[config.mk]
export PLATFORM = asap7
export DESIGN_NAME = vend_ctrl_flat
export DESIGN_NICKNAME = d
export VERILOG_FILES = /design/src/rtl/vend_pkg.sv /design/src/rtl/vend_if.sv /design/src/rtl/vend_timer.sv /design/src/rtl/vend_ctrl.sv /design/src/flat_wrapper.sv
export SDC_FILE = /design/constraint.sdc
export NUM_CORES = 1
export LEC_CHECK = 0
export BUFFER_PORTS_ARGS = -buffer_cell BUFx4_ASAP7_75t_R
export CORE_ASPECT_RATIO = 0.75
export CORE_MARGIN = 1
export CORE_UTILIZATION = 55
export CORNER = BC
export CTS_CLUSTER_SIZE = 8
export DETAILED_ROUTE_END_ITERATION = 7
export PLACE_DENSITY = 0.77
export SLEW_MARGIN = 25
export SYNTH_ARGS = -nofsm -noshare
export SYNTH_HDL_FRONTEND = slang
export SYNTH_SLANG_ARGS = --single-unit
[constraint.sdc]
# times in ps, capacitances in fF
create_clock -name clk -period 550 [get_ports clk]
set_clock_uncertainty 15 [all_clocks]
set_input_delay 55 -clock clk [delete_from_list [all_inputs] [get_ports clk]]
set_output_delay 55 -clock clk [all_outputs]
set_load 5 [all_outputs]
[src/rtl/vend_pkg.sv]
// rtl/vend_pkg.sv - shared types and constants for the vending transaction controller
package vend_pkg;

    localparam int CREDIT_W     = 4;
    localparam int SUM_W        = CREDIT_W + 1;
    localparam int COIN_ONE_VAL = 1;
    localparam int COIN_TWO_VAL = 2;

    typedef enum logic [1:0] {
        IDLE   = 2'd0,
        CREDIT = 2'd1,
        VEND   = 2'd2,
        CHANGE = 2'd3
    } vend_state_e;

    // Value of the coins presented in one cycle; both together count as 3.
    function automatic logic [SUM_W-1:0] coin_value(input logic one, input logic two);
        logic [SUM_W-1:0] v;
        v = '0;
        if (one) v = v + SUM_W'(COIN_ONE_VAL);
        if (two) v = v + SUM_W'(COIN_TWO_VAL);
        return v;
    endfunction

endpackage

[src/rtl/vend_if.sv]
// rtl/vend_if.sv - coin, cancel, dispenser and status signals of the vending controller
interface vend_if;
    import vend_pkg::*;

    logic                coin_one;
    logic                coin_two;
    logic                cancel;
    logic                disp_ack;
    logic [1:0]          state;
    logic [CREDIT_W-1:0] credit;
    logic                disp_req;
    logic                change_pulse;
    logic                coin_reject;

    modport master (
        output coin_one, coin_two, cancel, disp_ack,
        input  state, credit, disp_req, change_pulse, coin_reject
    );

    modport slave (
        input  coin_one, coin_two, cancel, disp_ack,
        output state, credit, disp_req, change_pulse, coin_reject
    );

endinterface

[src/rtl/vend_timer.sv]
// rtl/vend_timer.sv - inactivity counter that flags the last cycle of the timeout window
module vend_timer #(
    parameter int TIMEOUT = 1000
) (
    input  logic clk,
    input  logic rst,
    input  logic clr,
    input  logic en,
    output logic expired
);

    localparam int           W    = $clog2(TIMEOUT);
    localparam logic [W-1:0] LAST = W'(TIMEOUT - 1);

    logic [W-1:0] count;

    // Count enabled cycles; a clear always wins so the count never runs past LAST.
    always_ff @(posedge clk or negedge rst) begin
        if (!rst) begin
            count <= '0;
        end else if (clr) begin
            count <= '0;
        end else if (en) begin
            count <= count + W'(1);
        end
    end

    assign expired = en && (count == LAST);

endmodule

[src/rtl/vend_ctrl.sv]
// rtl/vend_ctrl.sv - coin credit, dispense handshake and change/refund sequencing
module vend_ctrl #(
    parameter int PRICE      = 3,
    parameter int MAX_CREDIT = 7,
    parameter int TIMEOUT    = 1000
) (
    input  logic clk,
    input  logic rst,
    vend_if.slave bus
);
    import vend_pkg::*;

    localparam logic [SUM_W-1:0] PRICE_V = SUM_W'(PRICE);
    localparam logic [SUM_W-1:0] MAX_V   = SUM_W'(MAX_CREDIT);

    vend_state_e         state_q, state_d;
    logic [CREDIT_W-1:0] credit_q, credit_d;
    logic                reject_q, reject_d;

    logic [SUM_W-1:0]    coin_v;
    logic [SUM_W-1:0]    credit_ext;
    logic [SUM_W-1:0]    credit_sum;
    logic [SUM_W-1:0]    remainder;
    logic                coin_ok;
    logic                coin_acc;
    logic                tmr_clr;
    logic                tmr_en;
    logic                tmr_expired;

    // Widen before adding so an overflowing coin is detected rather than wrapped.
    assign coin_v     = coin_value(bus.coin_one, bus.coin_two);
    assign credit_ext = SUM_W'(credit_q);
    assign credit_sum = credit_ext + coin_v;
    assign remainder  = credit_ext - PRICE_V;

    // A coin is only taken while collecting credit, never alongside a cancel.
    assign coin_ok  = ((state_q == IDLE) || (state_q == CREDIT)) && !bus.cancel
                      && (credit_sum <= MAX_V);
    assign coin_acc = coin_ok && (coin_v != '0);

    // The inactivity window restarts on every accepted coin and whenever CREDIT is left.
    assign tmr_en  = (state_q == CREDIT);
    assign tmr_clr = coin_acc || (state_d != CREDIT);

    vend_timer #(
        .TIMEOUT (TIMEOUT)
    ) u_timer (
        .clk     (clk),
        .rst     (rst),
        .clr     (tmr_clr),
        .en      (tmr_en),
        .expired (tmr_expired)
    );

    // State, credit and reject flag registers.
    always_ff @(posedge clk or negedge rst) begin
        if (!rst) begin
            state_q  <= IDLE;
            credit_q <= '0;
            reject_q <= 1'b0;
        end else begin
            state_q  <= state_d;
            credit_q <= credit_d;
            reject_q <= reject_d;
        end
    end

    // Next state and credit; cancel outranks a same-cycle coin, a coin outranks the timeout.
    always_comb begin
        state_d  = state_q;
        credit_d = credit_q;
        reject_d = (coin_v != '0) && !coin_ok;
        case (state_q)
            IDLE: begin
                if (coin_acc) begin
                    credit_d = credit_sum[CREDIT_W-1:0];
                    state_d  = (credit_sum >= PRICE_V) ? VEND : CREDIT;
                end
            end
            CREDIT: begin
                if (bus.cancel) begin
                    state_d = CHANGE;
                end else if (coin_acc) begin
                    credit_d = credit_sum[CREDIT_W-1:0];
                    state_d  = (credit_sum >= PRICE_V) ? VEND : CREDIT;
                end else if (tmr_expired) begin
                    state_d = CHANGE;
                end
            end
            VEND: begin
                if (bus.disp_ack) begin
                    credit_d = remainder[CREDIT_W-1:0];
                    state_d  = (remainder != '0) ? CHANGE : IDLE;
                end
            end
            CHANGE: begin
                if (credit_q <= CREDIT_W'(1)) begin
                    credit_d = '0;
                    state_d  = IDLE;
                end else begin
                    credit_d = credit_q - CREDIT_W'(1);
                end
            end
            default: begin
                state_d  = IDLE;
                credit_d = '0;
            end
        endcase
    end

    assign bus.state        = state_q;
    assign bus.credit       = credit_q;
    assign bus.disp_req     = (state_q == VEND);
    assign bus.change_pulse = (state_q == CHANGE);
    assign bus.coin_reject  = reject_q;

endmodule

[src/flat_wrapper.sv]
// flat-port wrapper written by rule: the top's interface ports become plain ports
module vend_ctrl_flat import vend_pkg::*;
#(
    parameter int PRICE      = 3,
    parameter int MAX_CREDIT = 7,
    parameter int TIMEOUT    = 1000
)
  (clk, rst, bus_coin_one, bus_coin_two, bus_cancel, bus_disp_ack, bus_state, bus_credit, bus_disp_req, bus_change_pulse, bus_coin_reject);
  vend_if bus_i ();
  input  logic clk;
  input  logic rst;
  input wire logic [$bits(bus_i.coin_one)-1:0] bus_coin_one;
  input wire logic [$bits(bus_i.coin_two)-1:0] bus_coin_two;
  input wire logic [$bits(bus_i.cancel)-1:0] bus_cancel;
  input wire logic [$bits(bus_i.disp_ack)-1:0] bus_disp_ack;
  output wire logic [$bits(bus_i.state)-1:0] bus_state;
  output wire logic [$bits(bus_i.credit)-1:0] bus_credit;
  output wire logic [$bits(bus_i.disp_req)-1:0] bus_disp_req;
  output wire logic [$bits(bus_i.change_pulse)-1:0] bus_change_pulse;
  output wire logic [$bits(bus_i.coin_reject)-1:0] bus_coin_reject;
  assign bus_i.coin_one = bus_coin_one;
  assign bus_i.coin_two = bus_coin_two;
  assign bus_i.cancel = bus_cancel;
  assign bus_i.disp_ack = bus_disp_ack;
  assign bus_state = bus_i.state;
  assign bus_credit = bus_i.credit;
  assign bus_disp_req = bus_i.disp_req;
  assign bus_change_pulse = bus_i.change_pulse;
  assign bus_coin_reject = bus_i.coin_reject;
  vend_ctrl #(.PRICE(PRICE), .MAX_CREDIT(MAX_CREDIT), .TIMEOUT(TIMEOUT)) u_core (.clk(clk), .rst(rst), .bus(bus_i));
endmodule
* Yosys cells after proc, flatten, opt, wreduce, memory -nomap -nowiden
Cells that the tools add are included.
Word-level totals: bits in registers 17, bits of input ports 6, logic and storage cells 51
Operators by class: $add $sub $neg 5, $lt $le $gt $ge 3, equal/unequal tests 7, mux-type cells 18, reductions and logical operators 14
Operators by type and width (count):
- 2-to-1 mux 10 bit | 2
- 2-to-1 mux 2 bit | 8
- 2-to-1 mux 4 bit | 4
- case mux 4 bit (4 select lines) | 1
- adder 10 x 1 -> 10 bit, second input constant | 1
- equality test 10 bit, second input constant | 1
- nonzero test 5 bit | 2
- case mux 2 bit (4 select lines) | 1
- adder 4 x 5 -> 5 bit | 1
- greater-or-equal comparator 5 x 2 -> 1 bit, second input constant | 1
- <= comparator 5 x 3 -> 1 bit, second input constant | 1
- logical AND 1 bit | 5
- 2-to-1 mux 5 bit | 1
- subtractor 4 x 2 -> 5 bit, second input constant | 1
- equality test 2 bit, second input constant | 2
- <= comparator 4 x 1 -> 1 bit, second input constant | 1
- inequality test 2 bit, second input constant | 2
- subtractor 4 x 1 -> 4 bit, second input constant | 1
- adder 1 x 2 -> 3 bit, second input constant | 1
- equality test 2 x 1 -> 1 bit, second input constant | 1
- zero test 1 bit | 2
- zero test 2 bit | 1
- logical OR 1 bit | 2
- inequality test 2 x 1 -> 1 bit, second input constant | 1
- 3 further kinds | 3

* Logic depth before layout (Yosys ltp)
Gate-level depths: netlist of the first run.
depth in word-level cells 13, gate-level depth with buffers 9, mapped depth without buffers 8

* Hierarchy
Synthesis of the first run repeated with hierarchy kept, for this count alone.
Second synthesis, totals: cell total of the unflattened synthesis 130, area total of the unflattened synthesis 17.613 µm²
Modules (own cells, without submodules):
- vend_ctrl | times used 1, cells an instance 82, area an instance 9.812 µm², seq. area each 2.654 µm²
- vend_timer | times used 1, cells an instance 48, area an instance 7.800 µm², seq. area each 3.791 µm²

* Worst setup path before layout of the first run
No wires, ideal clock.
path kind flip-flop to flip-flop, start register u_core.credit_q[0] (netlist: u_core.bus.credit[0]), end register u_core.u_timer.count[8], library setup time 14.8 ps, data arrival time 244.8 ps, data required time 520.2 ps, setup slack 275.4 ps, stages on the path, launching flop included 10, buffers on the path 1, cells stage by stage DFFASRHQNx1 > BUFx3 > INVx1 > AND2x2 > FAx1 > OAI21x1 > OR4x1 > AO32x2 > NOR3x2 > OA211x2
On the way: cells in the longest elaborated chain, start to end 10, elaborated cells on any way between the ends 20
RTL lines:
- start: declaration | line vend_ctrl.sv:17 | logic [CREDIT_W-1:0] credit_q, credit_d;
- start signal: assignment | line vend_ctrl.sv:63 | credit_q <= credit_d;
- adder 4 x 5 -> 5 bit | line vend_ctrl.sv:33 | assign credit_sum = credit_ext + coin_v;
- <= comparator 5 x 3 -> 1 bit | line vend_ctrl.sv:38 | && (credit_sum <= MAX_V);
- logical AND 1 bit | line vend_ctrl.sv:38
- logical AND 1 bit | line vend_ctrl.sv:39 | assign coin_acc = coin_ok && (coin_v != '0);
- 2-to-1 mux 2 bit | line vend_ctrl.sv:83 | end else if (coin_acc) begin
- 2-to-1 mux 2 bit | line vend_ctrl.sv:81 | if (bus.cancel) begin
- case mux 2 bit (4 select lines) | line vend_ctrl.sv:73 | case (state_q)
- inequality test 2 x 1 -> 1 bit | line vend_ctrl.sv:43 | assign tmr_clr = coin_acc || (state_d != CREDIT);
- logical OR 1 bit (*) | line vend_ctrl.sv:43
- 2-to-1 mux 10 bit or nonzero test 2 bit (tied branches)
- end signal: assignment | line vend_timer.sv:24 | count <= count + W'(1);
- end: declaration | line vend_timer.sv:15 | logic [W-1:0] count;
Mark *: on every way between the ends. The rest lies on a longest branch, timed or not. A chain may end at the register's enable or synchronous reset.

* Worst setup path after layout of the first run
Ends and elaborated chain as after synthesis.

==> results of run 1 <==
power by group through the flow:
stage	logic, mW	registers, mW	clock network, mW
6_report	0.184	0.0829	0.0344
5_1_grt	0.191	0.0839	0.0362
3_5_place_dp	0.183	0.0836	0
4_1_cts	0.184	0.0825	0.0351
3_3_place_gp	0.183	0.0833	0
2_1_floorplan	0.189	0.0578	0
synth_stat cells (all sizes together), types with 2 or more instances:
master / n
DFFASRHQN: 17
INV: 13
XOR2: 7
AOI21: 3
AO32: 2
AND2: 10
AND4: 3
AND3: 5
NAND2: 4
OAI22: 2
BUF: 6
OR2: 2
AND5: 2
OA211: 5
AO221: 2
OAI21: 6
OR4: 2
OR3: 10
NOR2: 7
kinds of logic after synthesis:
group	after synthesis
DFF	17
buffers and inverters	19
and+or+nand+nor	47
xor gates and xnor gates	8
adders and majority gates	2
AOI/OAI and AO/OA	25
other	1
layout make-up:
type / instances / area, µm² / area share, %
flip-flops and latches: 17 / 6.44 / 31.7
well taps: 34 / 0.991 / 4.87
multi-input cells: 82 / 9.61 / 47.2
clock buffers: 4 / 0.452 / 2.22
inverters: 13 / 0.685 / 3.37
repair buffers: 14 / 1.43 / 7.02
tie cells: 17 / 0.744 / 3.65
sequential cells by signal (all words and copies together) (netlist names):
signal                  flops
u_core.bus.state            2
u_core.u_timer.count       10
u_core.bus.coin_reject      1
u_core.bus.credit           4
placed cells by master, fill, tap and decap left out, drive strengths merged, types with 3 or more instances in the layout:
cell type	synthesis	layout
INV	13	13
NOR2	7	7
TIEHI	1	17
AND3	5	5
AND4	3	3
XOR2	7	7
OAI21	6	6
OA211	5	5
BUF	6	18
AND2	10	10
DFFASRHQN	17	17
NAND2	4	4
AOI21	3	3
OR3	10	10
worst paths after layout:
check | from | endpoint | slack, ps | depth (start not counted)
min in group clk | u_core.u_timer.count[2]$_DFF_PN0_ | u_core.u_timer.count[2]$_DFF_PN0_ | 34 | 2
max reg2reg | u_core.bus.credit[0]$_DFFE_PN0P_ | u_core.u_timer.count[8]$_DFF_PN0_ | 259 | 8
min | rst | u_core.bus.credit[0]$_DFFE_PN0P_ | 7 | 1
max in group asynchronous | rst | u_core.u_timer.count[4]$_DFF_PN0_ | 500 | 1
min reg2reg | u_core.u_timer.count[2]$_DFF_PN0_ | u_core.u_timer.count[2]$_DFF_PN0_ | 34 | 2
max | u_core.bus.credit[0]$_DFFE_PN0P_ | u_core.u_timer.count[8]$_DFF_PN0_ | 259 | 8
worst max-delay path, delay by kind of cell, from the launching register on:
kind	cells	cell delay, ps
AOI/OAI and AO/OA	3	67
buffers and inverters	1	18
and+or+nand+nor	3	72
DFF	1	70
adders and majority gates	1	34
per-layer routing:
| metal | routed length [µm] | global-route usage, % | vias up |
|---|---|---|---|
| M7 | 0 | 0 | - |
| M2 | 119 | 18.1 | 636 |
| M5 | 8 | 1.89 | 0 |
| M1 | - | - | 449 |
| M3 | 133 | 10.9 | 87 |
| M6 | 0 | 0 | 0 |
| M4 | 38 | 3.01 | 15 |
==> flow_metrics.tcl, run 1 <==
set metrics [dict create \
    fp.dieW_um 8.53 \
    synth_cell_types 41 \
    synth_xor_area_share_pct 7.30 \
    clkPwrFrac_pct 11.4 \
    swShare_pct 47.1 \
    cp_max_fo 10 \
    synthArstFlopShare_pct 100 \
    wl_per_cell_um 1.66 \
    syn_to_final_growth_pct 15.8 \
    worstPathCellList "INVx1, AND2x2, FAx1, OAI21x1, OR4x1, AO32x2, NOR3x2, OA211x2" \
    htree_num_levels 1 \
    dp_cells 177 \
    p_int_uw 159 \
    fin_util_pct 68.4 \
    synth_ff_type "DFFASRHQNx1" \
    hp-class "primary input to async pin" \
    clock-sinks 17 \
    finalHoldViolCount 0 \
    yosysSeqAreaShare_pct 36.7 \
    period_share_pct 52.9 \
    ctsResizeCount 0 \
    status "completed" \
    irDropWorstVdd_uv 2370 \
    pwr-share-comb_pct 61.0 \
    synthSimpleGateAreaFrac_pct 27.8 \
    synth_seq_cells 17 \
    grt_util_all_layers_pct 6.79 \
    crit_type "flop to flop" \
    hpwl_um 232 \
    diodes 0 \
    row_count 17 \
    clk_latency_ps 33 \
    required_ps 556 \
    max_slew.worst_pin.slew_ps 111 \
    fin_hold_ws_ps 7.03 \
    switchingPower_uw 142 \
    dr.pass1.iters 3 \
    startpoint_type "flop" \
    clk_pin_slew_ps 21 \
    fin_setup_tns_ps 0 \
    vias 1187 \
    die_h_um 6.90 \
    slew_headroom_pct 65.3 \
    drv_cap 0 \
    core_um2 29.7 \
    final_cells 181 \
    grt_pass1_vias 1039 \
    drcViolationCount 0 \
    dieArea_um2 58.8 \
    pin_count 15 \
    yosys_warnings 1 \
    numCtsBuffers 3 \
    grt-ovfl-total 0 \
    drt_iter0_drc 30 \
    synth_compound_area_share_pct 17.7 \
    design_area_um2 20.4 \
    setup_viol 0 \
    synth_comb_area_leader "simple AND/OR/NAND/NOR gates" \
    ctsLongestPathBuffers 2 \
    cts_tree "built" \
    cts-root-buf "BUFx2" \
    yosys.area.top_type "DFFASRHQNx1" \
    sequentialPowerShare_pct 27.5 \
    cp.arrival_ps 297 \
    netlist_instances 119 \
    wl_um 300 \
    max_stage_delay_ps 70 \
    nets 155 \
    fmax_mhz 3440 \
    powerDensity_nw_per_um2 14800 \
    grt_setup_unrepaired "false" \
    synth.area.top_cells "DFFASRHQNx1, XOR2x2, AND2x2" \
    grt_pass1_wl_um 492 \
    dpl_cell_area_um2 19.9 \
    synth_top_area_share_pct 36.7 \
    avgSynthCellArea_um2 0.148 \
    setup_slack_ps 259 \
    vias_per_cell 6.56 \
    start_util_pct 59.1 \
    dp_worst_setup_slack_ps 265 \
    fin_crit_ps 291 \
    synth_adder_area_share_pct 1.91 \
    drive_gt1_share_pct 36.7 \
    antenna_left 0 \
    portBuffers 14 \
    cts_setup_buffers 0 \
    syn_area_um2 17.6 \
    gp_congestion 0.551 \
    power.total_uw 301 \
    p_leak_nw 10.1 \
    critPathSlowestCell "DFFASRHQNx1" \
    crit_path_end_kind "flop" \
    postCtsHoldBufs 0 \
    grt_max_degree 18 \
    nFillCells 174 \
    drv_slew 0 \
]
No activity file was read; power rests on OpenSTA's default activity.
==> inputs of run 2 (changes only) <==
- CORE_UTILIZATION: 55 -> 52
- PLACE_DENSITY: 0.77 -> 0.76
- clock period: 550 -> 250 ps (I/O delays scaled with it)
==> flow_metrics.tcl, run 2 (synthesis results as in run 1) <==
set metrics [dict create \
    status "completed" \
    nFillCells 170 \
    clk_pin_slew_ps 22 \
    startpoint_type "flop" \
    drcViolationCount 0 \
    wl_m3_um 150 \
    slew_headroom_pct 77.0 \
    pin_count 15 \
    powerDensity_nw_per_um2 31800 \
    core_um2 32.3 \
    r2r_slack_ps 4 \
    nets 167 \
    syn_to_final_growth_pct 23.4 \
    fin_hold_ws_ps 3.94 \
    dieArea_um2 61.3 \
    drive_gt1_share_pct 43.4 \
    setup_slack_ps 3.69 \
    crit_path_end_kind "flop" \
    cts_tree "built" \
    cts-root-buf "BUFx2" \
    diodes 0 \
    setup_viol 0 \
    vias 1262 \
    drt_iter0_drc 38 \
    hpwl_um 238 \
    m2Wirelength_um 127 \
    dp_worst_setup_slack_ps 0.682 \
    largest_register_ffs 10 \
    die_h_um 7.04 \
    grt_pass1_wl_um 543 \
    portBuffers 14 \
    multi_input_area_um2 9.97 \
    clk_latency_ps 33 \
    final-seq-area_um2 6.44 \
    drv_slew 0 \
    regMostFlops "u_core.u_timer.count" \
    period_share_pct 98.5 \
    antenna_left 0 \
    start_util_pct 54.5 \
    finalHoldViolCount 0 \
    cp_max_fo 5 \
    max_slew.worst_pin.slew_ps 73.5 \
    ctsLongestPathBuffers 2 \
    crit_type "flop to flop" \
    fin_crit_ps 246 \
    wl_per_cell_um 1.63 \
    dr.pass1.iters 2 \
    mostFrequentLayoutCells "DFFASRHQNx1, TIEHIx1, BUFx4, INVx1" \
    drv_cap 0 \
    numCtsBuffers 3 \
    clock-sinks 17 \
    htree_num_levels 1 \
    grt_max_degree 18 \
    fmax_mhz 4060 \
    grt_setup_unrepaired "true" \
    grt_util_all_layers_pct 6.89 \
    dpl_cell_area_um2 20.6 \
    vias_per_cell 6.47 \
    irDropWorstVdd_uv 5150 \
    grt_pass1_vias 1154 \
    cp.arrival_ps 252 \
    wl_um 318 \
    grt-ovfl-total 0 \
    gp_congestion 0.504 \
    p_leak_nw 11.2 \
    required_ps 256 \
    fp.dieW_um 8.71 \
    design_area_um2 21.7 \
    row_count 18 \
    hp-class "primary input to flop" \
    wl_m4_um 30 \
]
run 2: worst paths after layout:
kind / from / to / cells past startpoint
worst max-delay path: u_core.bus.credit[0]$_DFFE_PN0P_ / u_core.u_timer.count[8]$_DFF_PN0_ / 8
worst min-delay path: bus_coin_one / u_core.bus.credit[0]$_DFFE_PN0P_ / 4
worst max register to register: u_core.bus.credit[0]$_DFFE_PN0P_ / u_core.u_timer.count[8]$_DFF_PN0_ / 8
worst min register to register: u_core.u_timer.count[2]$_DFF_PN0_ / u_core.u_timer.count[2]$_DFF_PN0_ / 2
max in group asynchronous: rst / u_core.u_timer.count[6]$_DFF_PN0_ / 3
min in group asynchronous: rst / u_core.bus.credit[2]$_DFFE_PN0P_ / 3
run 2: report_power, final:
group	internal, mW	switching, mW	total (mW)	leakage (nW)
Combinational	0.226	0.254	0.479	9.18
Clock	0.0214	0.0328	0.0542	0.174
Sequential	0.111	0.0457	0.157	1.82
Total	0.358	0.332	0.690	11.2
run 2: final cells by class:
| type | count | share of cell area [%] |
|---|---|---|
| clock buffers | 4 | 1.34 |
| inverters | 13 | 3.56 |
| multi-input cells | 83 | 46.0 |
| flip-flops and latches | 17 | 29.7 |
| well taps | 36 | 4.84 |
| tie cells | 17 | 3.43 |
| repair buffers | 25 | 11.2 |
run 2: timing repair:
item	4_1_cts	5_1_grt
hold buffers	2	0
pin swaps	2	5
endpoints found under the setup margin	4	10
endpoints found under the hold margin	17	0
gates cloned	1	0
gates resized for setup	0	1
setup buffers	0	3
run 2: layer usage:
layer	share of wire [%]	global-route usage, %
M2	40	16.6
M3	47	12.4
M4	9.4	2.38
M5	3.1	2.49
M6	0	0
M7	0	0
run 2: per-stage QoR:
| stage | total power, mW | util [%] | cells | TNS, ps |
|---|---|---|---|---|
| 6_report | 0.690 | 67.2 | 195 | 0 |
| 5_1_grt | 0.713 | 67.2 | 195 | -8.16 |
| 4_1_cts | 0.679 | 65.8 | 192 | -0.163 |
| 3_5_place_dp | 0.619 | 64.0 | 185 | 0 |
| 3_3_place_gp | 0.614 | 64.0 | 185 | 0 |
| 2_1_floorplan | 0.555 | - | 135 | -12.6 |
run 2: critical path: stages (launching register included):
cell and delay, ps:
DFFASRHQNx1 57, INVx6 8, AND2x4 14, FAx1 25, OAI21x1 12, OR4x1 31
AO32x2 35, NOR3x2 14, OA211x2 21
==> inputs of run 3 (changes only) <==
- MAX_ROUTING_LAYER: default -> M5
==> flow_metrics.tcl, run 3 (synthesis results as in run 1) <==
set metrics [dict create \
    worstPathCellList "INVx6, AND2x4, FAx1, OAI21x1, OR4x1, AO32x2, NOR3x2, OA211x2" \
    cts-root-buf "BUFx2" \
    irDropWorstVdd_uv 5140 \
    dr.pass1.iters 3 \
    slew_headroom_pct 77.0 \
    regMostFlops "u_core.u_timer.count" \
    dp_worst_setup_slack_ps 1.15 \
    fin_crit_ps 247 \
    nets 168 \
    powerDensity_nw_per_um2 32700 \
    vias 1253 \
    cp.arrival_ps 254 \
    grt_setup_unrepaired "true" \
    antenna_left 0 \
    cts_tree "built" \
    setup_slack_ps 2.56 \
    crit_buf_inv 1 \
    drt_iter0_drc 37 \
    status "completed" \
    required_ps 256 \
    cp_max_fo 5 \
    dieArea_um2 61.3 \
    critical_path.top_delay_family "compound AO/OA/AOI/OAI gates" \
    max_stage_delay_ps 57 \
    largest_register_ffs 10 \
    htree_num_levels 1 \
    row_count 18 \
    pin_count 15 \
    clock-sinks 17 \
    wl_per_cell_um 1.65 \
    crit_type "flop to flop" \
    core_um2 32.3 \
    mostFrequentLayoutCells "DFFASRHQNx1, TIEHIx1, BUFx4, INVx1, BUFx3" \
    wl_um 324 \
    drcViolationCount 0 \
    finalHoldViolCount 0 \
    grt_max_degree 18 \
    drv_slew 0 \
    drv_cap 0 \
    grt_pass1_wl_um 548 \
    r2r_slack_ps 3 \
    syn_to_final_growth_pct 23.9 \
    fmax_mhz 4040 \
    m2Wirelength_um 138 \
    wl_m3_um 153 \
    fp.dieW_um 8.71 \
    grt-ovfl-total 0 \
    numCtsBuffers 3 \
    clk_pin_slew_ps 22 \
    critPathSlowestCell "DFFASRHQNx1" \
    hp-class "primary input to flop" \
    r2r-end "u_core.u_timer.count[8]$_DFF_PN0_" \
    hpwl_um 241 \
    setup_viol 0 \
    vias_per_cell 6.39 \
    crit_cells 8 \
    crit_path_end "u_core.u_timer.count[8]$_DFF_PN0_" \
    diodes 0 \
    drive_gt1_share_pct 43.8 \
    reg2reg_from "u_core.bus.credit[0]$_DFFE_PN0P_" \
    portBuffers 14 \
    start_util_pct 54.5 \
    die_h_um 7.04 \
    power.total_uw 712 \
    gp_congestion 0.509 \
    crit_path_end_kind "flop" \
    wl_m4_um 21 \
    clk_latency_ps 33 \
    max_slew.worst_pin.slew_ps 73.6 \
    p_leak_nw 11.1 \
    grt_util_all_layers_pct 9.04 \
    worst_r2r_path_depth 8 \
    ctsLongestPathBuffers 2 \
    startpoint_type "flop" \
    period_share_pct 99.0 \
    grt_pass1_vias 1201 \
    cp-startpoint "u_core.bus.credit[0]$_DFFE_PN0P_" \
]
run 3: cell count changes in the layout (fill, tap and decap cells not counted):
cell | before | now
BUFx3 | 8 | 9
run 3: worst min-delay path by stage:
stage | startpoint | to | slack (ps) | cells past startpoint
finish | bus_coin_one | u_core.bus.credit[0]$_DFFE_PN0P_ | 3 | 4
global placement | rst | u_core.bus.credit[2]$_DFFE_PN0P_ | 19 | 1
floorplan | rst | u_core.bus.coin_reject$_DFF_PN0_ | -7 | 0
detailed placement | rst | u_core.bus.credit[2]$_DFFE_PN0P_ | 19 | 1
CTS | bus_coin_one | u_core.bus.credit[0]$_DFFE_PN0P_ | 3 | 4
global route | bus_coin_one | u_core.bus.credit[0]$_DFFE_PN0P_ | 2 | 4
run 3: area by class of cell:
type / count / area [µm²]
timing repair buffer: 26 / 2.51
sequential: 17 / 6.44
fill: 173 / 10.5
inverter: 13 / 0.773
tap: 36 / 1.05
tie: 17 / 0.744
clock buffer: 4 / 0.292
multi-input combinational: 83 / 9.97
run 3: routing by layer:
metal  GRT usage [%]  vias up  share of wire [%]
M1                 -      478                  -
M2              16.3      713                 43
M3              13.0       47                 47
M4              2.25       15                6.5
M5              2.49        0                3.1
M6                 -        0                  0
M7                 -        -                  0
run 3: worst register-to-register path, stage delays in order, from the launching register on:
cell and delay [ps]:
DFFASRHQNx1 57, INVx6 8, AND2x4 14, FAx1 25, OAI21x1 12, OR4x1 31, AO32x2 36, NOR3x2 15
OA211x2 22
run 3: power by group:
| part | total (mW) | internal, mW | switching, mW | leakage (nW) |
|---|---|---|---|---|
| Clock | 0.0544 | 0.0214 | 0.0330 | 0.174 |
| Combinational | 0.501 | 0.241 | 0.260 | 9.11 |
| Sequential | 0.157 | 0.111 | 0.0460 | 1.82 |
| Total | 0.712 | 0.373 | 0.339 | 11.1 |
run 3: repair_timing:
| item | 4_1_cts | 5_1_grt |
|---|---|---|
| endpoints found under the setup margin | 4 | 10 |
| setup buffers | 1 | 3 |
| resized for setup | 0 | 1 |
| hold endpoints to repair | 17 | 0 |
| pin swaps | 2 | 3 |
| gates cloned | 1 | 0 |
| hold buffers | 2 | 0 |
run 3: metrics by stage:
| step | setup TNS, ps | utilization (%) | cells | cell area (µm²) | hold WS (ps) |
|---|---|---|---|---|---|
| floorplan | -12.6 | - | 135 | 18.5 | -6.90 |
| global placement | 0 | 64.0 | 185 | 20.6 | 19.3 |
| detailed placement | 0 | 64.0 | 185 | 20.6 | 19.2 |
| CTS | 0 | 66.1 | 193 | 21.3 | 3.26 |
| global route | -6.75 | 67.5 | 196 | 21.8 | 2.39 |
| finish | 0 | 67.5 | 196 | 21.8 | 3.41 |
